### src/rtl/riscv_mem_pkg.sv
// Shared constants for the data-RAM arbiter: lock FSM states, owner tags and default widths.
package riscv_mem_pkg;

  localparam int DEF_ADDR_W = 18;
  localparam int DEF_DATA_W = 32;

  typedef enum logic {
    ARB    = 1'b0,
    LOCKED = 1'b1
  } arb_state_e;

  localparam logic OWN_M0 = 1'b0;
  localparam logic OWN_M1 = 1'b1;

endpackage

### src/rtl/arb_rr2.sv
// Two-input picker: single requester wins; on contention either M0 (fixed priority)
// or the master that was not granted last.
module arb_rr2
  import riscv_mem_pkg::*;
(
  input  logic [1:0] req_i,
  input  logic       last_i,
  input  logic       fixed_prio_i,
  output logic [1:0] gnt_o
);

  always_comb begin
    // NOTE: default assignment first so every path drives gnt_o and no latch is inferred.
    gnt_o = 2'b00;
    if (req_i[0] && (!req_i[1] || fixed_prio_i || last_i == OWN_M1)) begin
      gnt_o = 2'b01;
    end else if (req_i[1]) begin
      gnt_o = 2'b10;
    end
  end

endmodule

### src/rtl/dram_arbiter.sv
// Shares the single-port data RAM between the core LSU (M0) and the loader/debug port (M1),
// with an M1 bus lock bounded by a watchdog that counts cycles M0 is kept waiting.
module dram_arbiter
  import riscv_mem_pkg::*;
#(
  parameter  int ADDR_W     = DEF_ADDR_W,
  parameter  int DATA_W     = DEF_DATA_W,
  parameter  int FIXED_PRIO = 0,
  parameter  int LOCK_MAX   = 64,
  localparam int STRB_W     = DATA_W / 8
) (
  input  logic              clk,
  input  logic              reset,
  input  logic              m0_req,
  input  logic              m0_we,
  input  logic [ADDR_W-1:0] m0_addr,
  input  logic [DATA_W-1:0] m0_wdata,
  input  logic [STRB_W-1:0] m0_strb,
  output logic              m0_gnt,
  output logic              m0_rvalid,
  output logic [DATA_W-1:0] m0_rdata,
  input  logic              m1_req,
  input  logic              m1_we,
  input  logic [ADDR_W-1:0] m1_addr,
  input  logic [DATA_W-1:0] m1_wdata,
  input  logic [STRB_W-1:0] m1_strb,
  output logic              m1_gnt,
  output logic              m1_rvalid,
  output logic [DATA_W-1:0] m1_rdata,
  input  logic              m1_lock,
  output logic              ram_en,
  output logic [STRB_W-1:0] ram_we,
  output logic [ADDR_W-1:0] ram_addr,
  output logic [DATA_W-1:0] ram_wdata,
  input  logic [DATA_W-1:0] ram_rdata
);

  localparam int WDOG_W = $clog2(LOCK_MAX + 1);
  localparam logic [WDOG_W-1:0] WDOG_MAX = WDOG_W'(LOCK_MAX);

  arb_state_e        state_q;
  logic              last_q;
  logic [WDOG_W-1:0] wdog_q, wdog_d;
  logic              rd_pend_q;
  logic              rd_own_q;

  logic [1:0]        arb_req;
  logic [1:0]        gnt;
  logic              sel_we;
  logic [STRB_W-1:0] sel_strb;
  logic [ADDR_W-1:0] sel_addr;
  logic [DATA_W-1:0] sel_wdata;

  // While locked M0 is masked out; reset masks everyone so no grant leaks out.
  assign arb_req = {m1_req & ~reset, m0_req & ~reset & (state_q == ARB)};

  arb_rr2 u_arb (
    .req_i       (arb_req),
    .last_i      (last_q),
    .fixed_prio_i(FIXED_PRIO != 0),
    .gnt_o       (gnt)
  );

  assign m0_gnt = gnt[0];
  assign m1_gnt = gnt[1];

  always_comb begin
    sel_we    = gnt[1] ? m1_we    : m0_we;
    sel_strb  = gnt[1] ? m1_strb  : m0_strb;
    sel_addr  = gnt[1] ? m1_addr  : m0_addr;
    sel_wdata = gnt[1] ? m1_wdata : m0_wdata;
    ram_en    = |gnt;
    ram_we    = (ram_en && sel_we) ? sel_strb : '0;
    ram_addr  = ram_en ? sel_addr  : '0;
    ram_wdata = ram_en ? sel_wdata : '0;
  end

  // Saturating count of cycles M0 spends waiting behind a lock.
  assign wdog_d = (m0_req && wdog_q != WDOG_MAX) ? wdog_q + 1'b1 : wdog_q;

  always_ff @(posedge clk) begin
    if (reset) begin
      state_q   <= ARB;
      last_q    <= OWN_M1;
      wdog_q    <= '0;
      rd_pend_q <= 1'b0;
      rd_own_q  <= OWN_M0;
    end else begin
      // NOTE: non-blocking assignments so every register samples pre-edge values.
      if (|gnt) begin
        last_q <= gnt[1] ? OWN_M1 : OWN_M0;
      end
      rd_pend_q <= ram_en && !sel_we;
      rd_own_q  <= gnt[1] ? OWN_M1 : OWN_M0;
      case (state_q)
        ARB: begin
          wdog_q <= '0;
          if (gnt[1] && m1_lock) begin
            state_q <= LOCKED;
          end
        end
        LOCKED: begin
          if (!m1_req || !m1_lock || wdog_d == WDOG_MAX) begin
            state_q <= ARB;
            wdog_q  <= '0;
          end else begin
            wdog_q <= wdog_d;
          end
        end
        default: state_q <= ARB;
      endcase
    end
  end

  // A read issued just before reset must not surface while reset is held.
  assign m0_rvalid = rd_pend_q && (rd_own_q == OWN_M0) && !reset;
  assign m1_rvalid = rd_pend_q && (rd_own_q == OWN_M1) && !reset;
  assign m0_rdata  = m0_rvalid ? ram_rdata : '0;
  assign m1_rdata  = m1_rvalid ? ram_rdata : '0;

endmodule
### config.mk
export PLATFORM = ihp-sg13g2
export DESIGN_NAME = dram_arbiter
export DESIGN_NICKNAME = d
export VERILOG_FILES = /design/src/rtl/riscv_mem_pkg.sv /design/src/rtl/arb_rr2.sv /design/src/rtl/dram_arbiter.sv
export SDC_FILE = /design/constraint.sdc
export NUM_CORES = 1
export LEC_CHECK = 0
export ABC_AREA = 1
export BUFFER_PORTS_ARGS = -buffer_cell sg13g2_buf_2
export CORE_UTILIZATION = 35
export CTS_CLUSTER_DIAMETER = 50
export DETAILED_ROUTE_END_ITERATION = 6
export PLACE_DENSITY = 0.93
export SLEW_MARGIN = 5
export SYNTH_ARGS = -nofsm -noshare
export SYNTH_HDL_FRONTEND = slang
export SYNTH_SLANG_ARGS = --single-unit
### constraint.sdc
create_clock -name clk -period 1.35 [get_ports clk]
set_input_delay 0 -clock clk [delete_from_list [all_inputs] [get_ports clk]]
set_output_delay 0 -clock clk [all_outputs]
set_load 0.02 [all_outputs]
==> impl_summary.log, run 1 <==
[metrics] cell area after layout: 0.00605 mm²
[metrics] clock slew at reported path FFs: 0.04 ns
[metrics] Die X: 132 µm
[metrics] WHS Path Cells: 3
[metrics] critical-path cell with the highest stage delay: sg13g2_dfrbpq_1
[metrics] dominant cell type by count on the critical path: sg13g2_nand2_1
[metrics] clock latency at the later pin of the worst-skew pair: 0.17 ns
[metrics] number of port buffers: 269
[metrics] Syn Inst Count: 370
[metrics] fillers: 506
[metrics] GPL Wtd Cong: 0.658
[metrics] synth-to-layout area growth: 84.7%
[metrics] floorplan core area: 0.00912 mm²
[metrics] outcome: finished clean
[metrics] die footprint: 0.0174 mm²
[metrics] leakage power total: 236 nW
[metrics] class of the worst hold path: input pin to flop
[metrics] GR Overflow Total: 0
[metrics] max-fanout violation count: 0
[metrics] diode insertion count for antenna repair: 0
[metrics] wire length of the first global-routing pass: about 21 mm
[metrics] post-synthesis instance area: 0.00328 mm²
[metrics] final slew viol count: 0
[metrics] Critical Path Sink Type: flop
[metrics] r2r endpoint: wdog_q[2]
[metrics] maximum net fanout on the critical path: 6
[metrics] transition time at the pin with the least slew margin: 0.304 ns
[metrics] most frequent standard cell in the layout excluding fill and tap cells: sg13g2_buf_2
[metrics] clock tree from TritonCTS: done
[metrics] count of different cell masters after synthesis: 20
[metrics] launch instance of the worst register-to-register path: wdog_q[1]
[metrics] share of the clock period used by the worst path: 0.936
[metrics] Synth Warn #: 1
[metrics] largest net degree at the start of global routing: 9
[metrics] mean number of vias per cell: 4.81
[metrics] cell type contributing the most total cell area after synthesis: sg13g2_inv_1
[metrics] time the worst path needs with I/O delays and setup: 1.26 ns
[metrics] share of cells above drive strength 1: 0.443
[metrics] final core utilization: 0.664
[metrics] number of top-level design ports: between 200 and 300
[metrics] DR DRC count: 0
[metrics] overall power of the completed layout: 1.21 mW
[metrics] number of global-route vias before repair: 3046
[metrics] arrival time at the worst endpoint: 1.31 ns
[metrics] r2r setup slk: 0.09 ns
[metrics] height of the die: 132 µm
[metrics] count of state elements after synthesis: 11
[metrics] Well-Tap Cells: 0
[metrics] Post-Place Cell Area: 0.00590 mm²
[metrics] Std-Cell Rows: 25
[metrics] Post-layout nets: 821
[metrics] remaining max-slew budget at the tightest pin: 0.879
[metrics] Worst Hold Launch: m1_lock
[metrics] number of levels in the clock H-tree: 1
[metrics] final hold violation count: 0
[metrics] router iterations before antenna repair: 4
[metrics] # placed instances: 664
[metrics] Final Worst Setup Slack: 0.0870 ns
[metrics] ratio of total power to cell area: 200 mW/mm²
[metrics] end point of the most critical hold path: state_q
[metrics] worst voltage drop across the vdd grid: 3620 µV
[metrics] cts-stage hold buffer count: 0
[metrics] Fin Setup TNS: 0 ns
[metrics] post-detailed-route count of antenna-violating nets: 0
[metrics] pre-CTS WS: approximately 0.058 ns
[metrics] maximum operating frequency: 792 MHz
[metrics] Iteration-0 DRC Markers: 242
[metrics] library cell used as clock root buffer: sg13g2_buf_4
[metrics] routed wire length: 14.8 mm
[metrics] Post-Route Skew: 0.000585 ns
[metrics] WL/cell: 22.0 µm
[metrics] half-perimeter wire length of the detailed placement result: 13.4 mm
[metrics] maximum single-stage delay on the critical path: ~0.23 ns
[metrics] number of antenna violations at the first check in global routing: 0
[metrics] area fraction of the dominant cell type after synthesis: 0.168
[metrics] ordered cell list for the critical path: inv_1 > nand2_1 > nor2_1 > nand2_2 > nand2_2 > nand2_1 > nand2_1 > nor2_1 > nand4_1 > nor3_2 > buf_8 > nor3_1
[metrics] final-layout worst hold slack: 0.00895 ns
[metrics] overall track demand over capacity in global routing: 0.110
[metrics] mean cell area of the mapped netlist: ~8.9 µm²
[metrics] CP Data Required Time: 1.40 ns
[metrics] TritonCTS buffer count: 3
[metrics] max cap viols: 0
[metrics] count of final setup violators: 0
[metrics] Register-to-Register Path Depth: 12
[metrics] maximum clock path buffer count: 2
[metrics] clock sinks: 11
[metrics] nature of the critical path startpoint: flop
[metrics] critical setup path kind: flop to flop
[metrics] main area contributors after synthesis: sg13g2_inv_1 (17%), sg13g2_dfrbpq_1 (16%), sg13g2_nor2_1 (16%)
[metrics] initial core utilization: 0.359
[metrics] register area share after synthesis: 0.164
[metrics] commonest cells after routing, fill and taps aside: sg13g2_buf_2 (282), sg13g2_inv_1 (100), sg13g2_nor2_1 (70), sg13g2_a21oi_1 (55), sg13g2_o21ai_1 (51)
[metrics] vias: about 3.2k
[metrics] final standard cell count with taps included and fillers excluded: 673
[power breakdown]
group / internal (mW) / switching (mW)
combinational: 0.267 / 0.340
clock: 0.0839 / 0.0698
sequential: 0.447 / 0.00204
total: 0.797 / 0.412
[state kept, by name, summed over array words and instances, names as in the netlist]
register,count
wdog_q,7
rd_own_q,1
state_q,1
rd_pend_q,1
last_q,1
[cell families after synthesis]
logic type	Yosys count	synth area share
flip-flops	11	0.164
AO/OA/AOI/OAI	107	0.296
AND/OR/NAND/NOR	119	0.283
buffers and inverters	125	0.222
XOR/XNOR	6	0.0266
other	1	0.00221
multiplexers	1	0.00554
[timing repair]
action | in CTS | in global routing
pin swaps | 0 | 5
setup buffers | 0 | 5
endpoints found under the setup margin | 1 | 59
resized for setup | 1 | 20
[synth_stat cells, drive strengths merged]
| cell type | count |
|---|---|
| nand4 | 2 |
| a21oi | 56 |
| nand2 | 24 |
| nand3b | 1 |
| o21ai | 51 |
| and2 | 1 |
| buf | 24 |
| nand3 | 7 |
| nor3 | 11 |
| tiehi | 1 |
| xor2 | 1 |
| mux2 | 1 |
| xnor2 | 5 |
| inv | 101 |
| nor2b | 2 |
| nor2 | 71 |
| dfrbpq | 11 |
[worst max-delay path by stage]
stage | cells after the start | end | startpoint | slack, ns
2_1_floorplan | 7 | wdog_q[0] | wdog_q[1] | 0.24
3_3_place_gp | 8 | wdog_q[6] | wdog_q[1] | 0.16
3_5_place_dp | 11 | wdog_q[2] | wdog_q[0] | 0.06
4_1_cts | 8 | ram_wdata[26] | state_q | 0.006
5_1_grt | 12 | wdog_q[2] | wdog_q[1] | -0.04
6_report | 12 | wdog_q[2] | wdog_q[1] | 0.09
[routing by layer]
metal,wire [µm],global-route usage,up-vias
Metal1,-,-,1730
Metal2,7180,0.262,1416
Metal3,7230,0.184,88
Metal4,426,0.00190,0
Metal5,0,0,-
[layout make-up]
cell class              instances  area [µm²]  area share
inverters                     101         553      0.0914
clock buffers                   3        43.5     0.00719
tie cells                      11        79.8      0.0132
repair buffers                313        2810       0.464
multi-input cells             233        2020       0.334
clock inverters                 1        5.44    0.000899
flip-flops and latches         11         541      0.0893
[worst max-delay path: cells and delay by family (launching register included)]
family | cells | cell delay [ns]
buffers and inverters | 2 | 0.18
flip-flops | 1 | 0.23
AND/OR/NAND/NOR | 10 | 0.75
No activity file was read; power rests on OpenSTA's default activity.
==> run 2: changes to the inputs <==
Settings changed: PLACE_DENSITY 0.93 to 0.79.
==> impl_summary.log, run 2 (same netlist as run 1, synthesis figures left out) <==
[metrics] post-detailed-route count of antenna-violating nets: 0 (unchanged)
[metrics] Global Route Metal2 Usage: 0.269 (was 0.262)
[metrics] worst voltage drop across the vdd grid: 3410 µV (was 3620 µV)
[metrics] synth-to-layout area growth: 84.1% (was 84.7%)
[metrics] final core utilization: 0.661 (was 0.664)
[metrics] clock tree from TritonCTS: done (unchanged)
[metrics] Std-Cell Rows: 25 (unchanged)
[metrics] number of levels in the clock H-tree: 1 (unchanged)
[metrics] largest register by flop count: wdog_q (unchanged)
[metrics] arrival time at the worst endpoint: 1.32 ns (was 1.31 ns)
[metrics] maximum clock path buffer count: 2 (unchanged)
[metrics] CP Data Required Time: 1.40 ns (about the same)
[metrics] vias: 3231 (was 3234)
[metrics] Worst setup endpoint: wdog_q[0] (was wdog_q[2])
[metrics] maximum operating frequency: 786 MHz (was 792 MHz)
[metrics] ratio of total power to cell area: 200 mW/mm² (about the same)
[metrics] count of final setup violators: 0 (unchanged)
[metrics] initial core utilization: 0.359 (unchanged)
[metrics] GR Overflow Total: 0 (unchanged)
[metrics] Metal3 track utilization from global routing: 0.181 (was 0.184)
[metrics] r2r endpoint: wdog_q[0] (was wdog_q[2])
[metrics] wire length of the first global-routing pass: 21.4 mm (was 21.2 mm)
[metrics] Die X: 132 µm (unchanged)
[metrics] remaining max-slew budget at the tightest pin: 0.878 (was 0.879)
[metrics] Iteration-0 DRC Markers: 203 (was 242)
[metrics] r2r setup slk: 0.08 ns (was 0.09 ns)
[metrics] outcome: finished clean (unchanged)
[metrics] DR DRC count: 0 (unchanged)
[metrics] mean number of vias per cell: 4.82 (was 4.81)
[metrics] routed wire length: 14.9 mm (was 14.8 mm)
[metrics] number of antenna violations at the first check in global routing: 0 (unchanged)
[metrics] largest net degree at the start of global routing: 9 (unchanged)
[metrics] Well-Tap Cells: 0 (unchanged)
[metrics] final hold violation count: 0 (unchanged)
[metrics] floorplan core area: 0.00912 mm² (unchanged)
[metrics] Fin Setup TNS: 0 ns (unchanged)
[metrics] GPL Wtd Cong: 0.670 (was 0.658)
[metrics] number of port buffers: 269 (unchanged)
[metrics] number of top-level design ports: 270 (unchanged)
[metrics] Post-Route Skew: 0.00199 ns (was 0.000585 ns)
[metrics] share of the clock period used by the worst path: 0.943 (was 0.936)
[metrics] Post-layout nets: 819 (was 821)
[metrics] diode insertion count for antenna repair: 0 (unchanged)
[metrics] router iterations before antenna repair: 4 (unchanged)
[metrics] clock sinks: 11 (unchanged)
[metrics] overall track demand over capacity in global routing: 0.110 (about the same)
[metrics] die footprint: 0.0174 mm² (unchanged)
[metrics] library cell used as clock root buffer: sg13g2_buf_4 (unchanged)
[metrics] commonest cells after routing, fill and taps aside: sg13g2_buf_2 (284), sg13g2_inv_1 (101), sg13g2_nor2_1 (69), sg13g2_a21oi_1 (55), sg13g2_o21ai_1 (51) (was sg13g2_buf_2 (282), sg13g2_inv_1 (100), sg13g2_nor2_1 (70), sg13g2_a21oi_1 (55), sg13g2_o21ai_1 (51))
[metrics] WHS Path Cells: 3 (unchanged)
[metrics] Critical Path Sink Type: flop (unchanged)
[metrics] most used routing layer in global routing: Metal2 (unchanged)
[metrics] Register-to-Register Path Depth: 8 (was 12)
[metrics] launch instance of the worst register-to-register path: wdog_q[0] (was wdog_q[1])
[metrics] maximum net fanout on the critical path: 7 (was 6)
[metrics] cts-stage hold buffer count: 0 (unchanged)
[metrics] max-fanout violation count: 0 (unchanged)
[metrics] most frequent standard cell in the layout excluding fill and tap cells: sg13g2_buf_2 (unchanged)
[metrics] time the worst path needs with I/O delays and setup: 1.27 ns (was 1.26 ns)
[metrics] class of the worst hold path: input pin to flop (unchanged)
[metrics] clock slew at reported path FFs: 0.04 ns (about the same)
[metrics] height of the die: 132 µm (unchanged)
[metrics] half-perimeter wire length of the detailed placement result: 13.6 mm (was 13.4 mm)
[metrics] number of global-route vias before repair: 3082 (was 3046)
[metrics] WL/cell: 22.3 µm (was 22.0 µm)
[metrics] share of cells above drive strength 1: 0.443 (about the same)
[metrics] max cap viols: 0 (unchanged)
[metrics] nature of the critical path startpoint: flop (unchanged)
[metrics] critical setup path kind: flop to flop (unchanged)
[metrics] transition time at the pin with the least slew margin: 0.306 ns (was 0.304 ns)
[metrics] setup repair after global routing missed its margin: yes
[metrics] final slew viol count: 0 (unchanged)
[metrics] number of flip-flops in the largest register: 7 (unchanged)
[metrics] Worst Hold Launch: m1_lock (unchanged)
[metrics] clock latency at the later pin of the worst-skew pair: 0.17 ns (about the same)
[metrics] TritonCTS buffer count: 3 (unchanged)
[metrics] Metal4 global-route usage: 0 (was 0.00190)
[metrics] leakage power total: 235 nW (was 236 nW)
[metrics] launching instance or port of the critical path: wdog_q[0] (was wdog_q[1])
==> run 2: what timing repair did <==
item	4_1_cts	5_1_grt
setup buffers	0	2
resized for setup	0	19
endpoints found under the setup margin	0	61
==> run 2: worst min-delay path by stage <==
stage | slack, ns | end
detailed placement | 0.19 | state_q
global route | 0.02 | state_q
finish | 0.02 | state_q
floorplan | 0.07 | m0_rvalid
CTS | 0.01 | state_q
global placement | 0.19 | state_q
==> run 2: metal layers <==
metal | up-vias | wire length [µm]
Metal1 | 1721 | -
Metal2 | 1401 | 7440
Metal3 | 109 | 7070
Metal4 | 0 | 432
Metal5 | - | 0
==> run 2: cell type report <==
cell class,count,area [µm²]
Clock inverter,1,5.44
Fill cell,501,3090
Timing Repair Buffer,311,2790
Clock buffer,3,43.5
Sequential cell,11,539
Multi-Input combinational cell,233,2020
Tie cell,11,79.8
Inverter,101,552
==> run 2: report_power, final <==
part           switching, mW  internal, mW
clock                 0.0663        0.0838
sequential           0.00200         0.447
combinational          0.340         0.265
==> run 2: critical path, cell delays in order, from the launching register on <==
cell and delay [ns]:
sg13g2_dfrbpq_1 0.22, sg13g2_nand3_1 0.15, sg13g2_nor2_2 0.08, sg13g2_and2_2 0.13
sg13g2_xnor2_1 0.13, sg13g2_nand4_1 0.15, sg13g2_nor3_2 0.15, sg13g2_buf_8 0.11
sg13g2_nor3_1 0.03
==> run 2: through the flow <==
step | total power [mW] | hold slack [ns] | setup WS, ns | instances | area (µm²)
floorplan | 0.730 | 0.0663 | 0.245 | 380 | 3350
global placement | 1.03 | 0.188 | 0.151 | 665 | 5910
detailed placement | 1.05 | 0.189 | 0.0454 | 665 | 5910
CTS | 1.20 | 0.0124 | 0.00741 | 669 | 5950
global route | 1.27 | 0.0212 | -0.0187 | 671 | 6030
finish | 1.20 | 0.0160 | 0.0772 | 671 | 6030
==> run 3: changes to the inputs <==
Settings changed: SETUP_SLACK_MARGIN set to 0.3.
==> impl_summary.log, run 3 (same netlist as run 1, synthesis figures left out) <==
[metrics] number of flip-flops in the largest register: 7 (unchanged)
[metrics] r2r setup slk: 0.05 ns (was 0.08 ns)
[metrics] clock slew at reported path FFs: 0.04 ns (about the same)
[metrics] synth-to-layout area growth: 126% (was 84.1%)
[metrics] number of global-route vias before repair: 3504 (was 3082)
[metrics] Register-to-Register Path Depth: 9 (was 8)
[metrics] floorplan core area: 0.00912 mm² (unchanged)
[metrics] share of cells above drive strength 1: 0.508 (was 0.443)
[metrics] GPL Wtd Cong: 0.675 (was 0.670)
[metrics] Std-Cell Rows: 25 (unchanged)
[metrics] clock sinks: 11 (unchanged)
[metrics] outcome: finished clean (unchanged)
[metrics] Critical Path Sink Type: flop (unchanged)
[metrics] critical setup path kind: flop to flop (unchanged)
[metrics] mean number of vias per cell: 5.11 (was 4.82)
[metrics] launch instance of the worst register-to-register path: wdog_q[0] (unchanged)
[metrics] commonest cells after routing, fill and taps aside: sg13g2_buf_2 (268), sg13g2_inv_1 (94), sg13g2_nor2_1 (68), sg13g2_buf_1 (54), sg13g2_o21ai_1 (51) (was sg13g2_buf_2 (284), sg13g2_inv_1 (101), sg13g2_nor2_1 (69), sg13g2_a21oi_1 (55), sg13g2_o21ai_1 (51))
[metrics] Post-layout nets: 872 (was 819)
[metrics] Iteration-0 DRC Markers: 310 (was 203)
[metrics] vias: 3702 (was 3231)
[metrics] remaining max-slew budget at the tightest pin: 0.821 (was 0.878)
[metrics] diode insertion count for antenna repair: 0 (unchanged)
[metrics] pre-CTS WS: 0.0808 ns (was 0.0454 ns)
[metrics] max-fanout violation count: 0 (unchanged)
[metrics] most frequent standard cell in the layout excluding fill and tap cells: sg13g2_buf_2 (unchanged)
[metrics] largest register by flop count: wdog_q (unchanged)
[metrics] GR Overflow Total: 0 (unchanged)
[metrics] Metal2 wire length: 9.26 mm (was 7.44 mm)
[metrics] half-perimeter wire length of the detailed placement result: 13.5 mm (was 13.6 mm)
[metrics] TritonCTS buffer count: 3 (unchanged)
[metrics] final slew viol count: 0 (unchanged)
[metrics] setup repair after global routing missed its margin: yes (unchanged)
[metrics] Die X: 132 µm (unchanged)
[metrics] number of levels in the clock H-tree: 1 (unchanged)
[metrics] ratio of total power to cell area: 197 mW/mm² (was 200 mW/mm²)
[metrics] worst voltage drop across the vdd grid: 1810 µV (was 3410 µV)
[metrics] Final Worst Setup Slack: 0.0481 ns (was 0.0772 ns)
[metrics] number of port buffers: 269 (unchanged)
[metrics] clock latency at the later pin of the worst-skew pair: 0.17 ns (about the same)
[metrics] number of antenna violations at the first check in global routing: 0 (unchanged)
[metrics] maximum clock path buffer count: 2 (unchanged)
[metrics] library cell used as clock root buffer: sg13g2_buf_4 (unchanged)
[metrics] Post-Place Cell Area: 0.00590 mm² (was 0.00591 mm²)
[metrics] maximum net fanout on the critical path: 4 (was 7)
[metrics] Metal4 Wirelength: 1.24 mm (was 432 µm)
[metrics] cts-stage hold buffer count: 0 (unchanged)
[metrics] CP Data Required Time: 1.40 ns (about the same)
[metrics] share of the clock period used by the worst path: 0.964 (was 0.943)
[metrics] arrival time at the worst endpoint: 1.35 ns (was 1.32 ns)
[metrics] clock tree from TritonCTS: done (unchanged)
[metrics] routed wire length: 18.6 mm (was 14.9 mm)
[metrics] post-detailed-route count of antenna-violating nets: 0 (unchanged)
[metrics] height of the die: 132 µm (unchanged)
[metrics] maximum operating frequency: 768 MHz (was 786 MHz)
[metrics] DR DRC count: 0 (unchanged)
[metrics] end point of the most critical hold path: state_q (unchanged)
[metrics] cell area after layout: 0.00742 mm² (was 0.00603 mm²)
[metrics] Worst Hold Launch: m1_lock (unchanged)
[metrics] Post-Route Skew: 0.000985 ns (was 0.00199 ns)
[metrics] initial core utilization: 0.359 (unchanged)
[metrics] Fin Setup TNS: 0 ns (unchanged)
[metrics] max cap viols: 0 (unchanged)
[metrics] wire length of the first global-routing pass: 25.0 mm (was 21.4 mm)
[metrics] leakage power total: 189 nW (was 235 nW)
[metrics] class of the worst hold path: input pin to flop (unchanged)
[metrics] amount of wire on Metal3 after detailed routing: 8.12 mm (was 7.07 mm)
[metrics] number of top-level design ports: 270 (unchanged)
[metrics] Well-Tap Cells: 0 (unchanged)
[metrics] nature of the critical path startpoint: flop (unchanged)
[metrics] r2r endpoint: wdog_q[1] (was wdog_q[0])
[metrics] time the worst path needs with I/O delays and setup: 1.30 ns (was 1.27 ns)
[metrics] overall track demand over capacity in global routing: 0.129 (was 0.110)
[metrics] final hold violation count: 0 (unchanged)
[metrics] fillers: 379 (was 501)
[metrics] die footprint: 0.0174 mm² (unchanged)
[metrics] WHS Path Cells: 3 (unchanged)
[metrics] transition time at the pin with the least slew margin: 0.448 ns (was 0.306 ns)
[metrics] count of final setup violators: 0 (unchanged)
[metrics] router iterations before antenna repair: 4 (unchanged)
[metrics] WL/cell: 25.7 µm (was 22.3 µm)
[metrics] largest net degree at the start of global routing: 9 (unchanged)
-- run 3: layer usage --
metal	vias to the layer above	part of all wire	global-route usage
Metal2	1653	0.50	0.318
Metal4	2	0.066	0.0103
Metal3	214	0.44	0.203
Metal1	1833	-	-
Metal5	-	0.00021	0
-- run 3: cell type report --
class                   count  area [µm²]  area share
tie cells                  11        79.8      0.0108
flip-flops and latches     11         546      0.0736
repair buffers            364        3960       0.534
clock inverters             1        5.44    0.000734
clock buffers               3        43.5     0.00587
inverters                 101         564      0.0761
multi-input cells         233        2210       0.298
-- run 3: power by group --
part	switching, mW	internal [mW]
sequential	0.00246	0.447
combinational	0.422	0.425
clock	0.0767	0.0841
-- run 3: worst max-delay path: stages (launching register included) --
cell and delay (ns):
sg13g2_dfrbpq_2 0.21, sg13g2_nand3_1 0.14, sg13g2_nor2_2 0.09, sg13g2_and2_2 0.13
sg13g2_nor2_1 0.05, sg13g2_inv_1 0.06, sg13g2_nand4_1 0.17, sg13g2_nor3_2 0.15
sg13g2_buf_2 0.14, sg13g2_nor3_1 0.04
-- run 3: how the worst max path moves through the flow --
stage,slack (ns),cells past startpoint,from,to
floorplan,0.25,7,wdog_q[1],wdog_q[2]
global placement,0.15,7,wdog_q[1],wdog_q[2]
detailed placement,0.08,11,wdog_q[0],wdog_q[2]
CTS,0.17,9,wdog_q[0],wdog_q[3]
global route,-0.04,8,wdog_q[0],wdog_q[1]
finish,0.05,9,wdog_q[0],wdog_q[1]
-- run 3: metrics by stage --
stage                util  power, mW  hold slack (ns)  cells
finish              0.814       1.46           0.0186    724
global route        0.814       1.53           0.0267    724
CTS                 0.755       1.33           0.0222    716
detailed placement  0.647       1.05            0.204    663
global placement    0.647       1.04            0.192    663
floorplan               -      0.730           0.0663    380
-- run 3: timing repair --
| action | 4_1_cts | 5_1_grt |
|---|---|---|
| setup endpoints to repair | 79 | 114 |
| setup buffers | 49 | 8 |
| gates resized for setup | 90 | 56 |
| pin swaps | 17 | 17 |
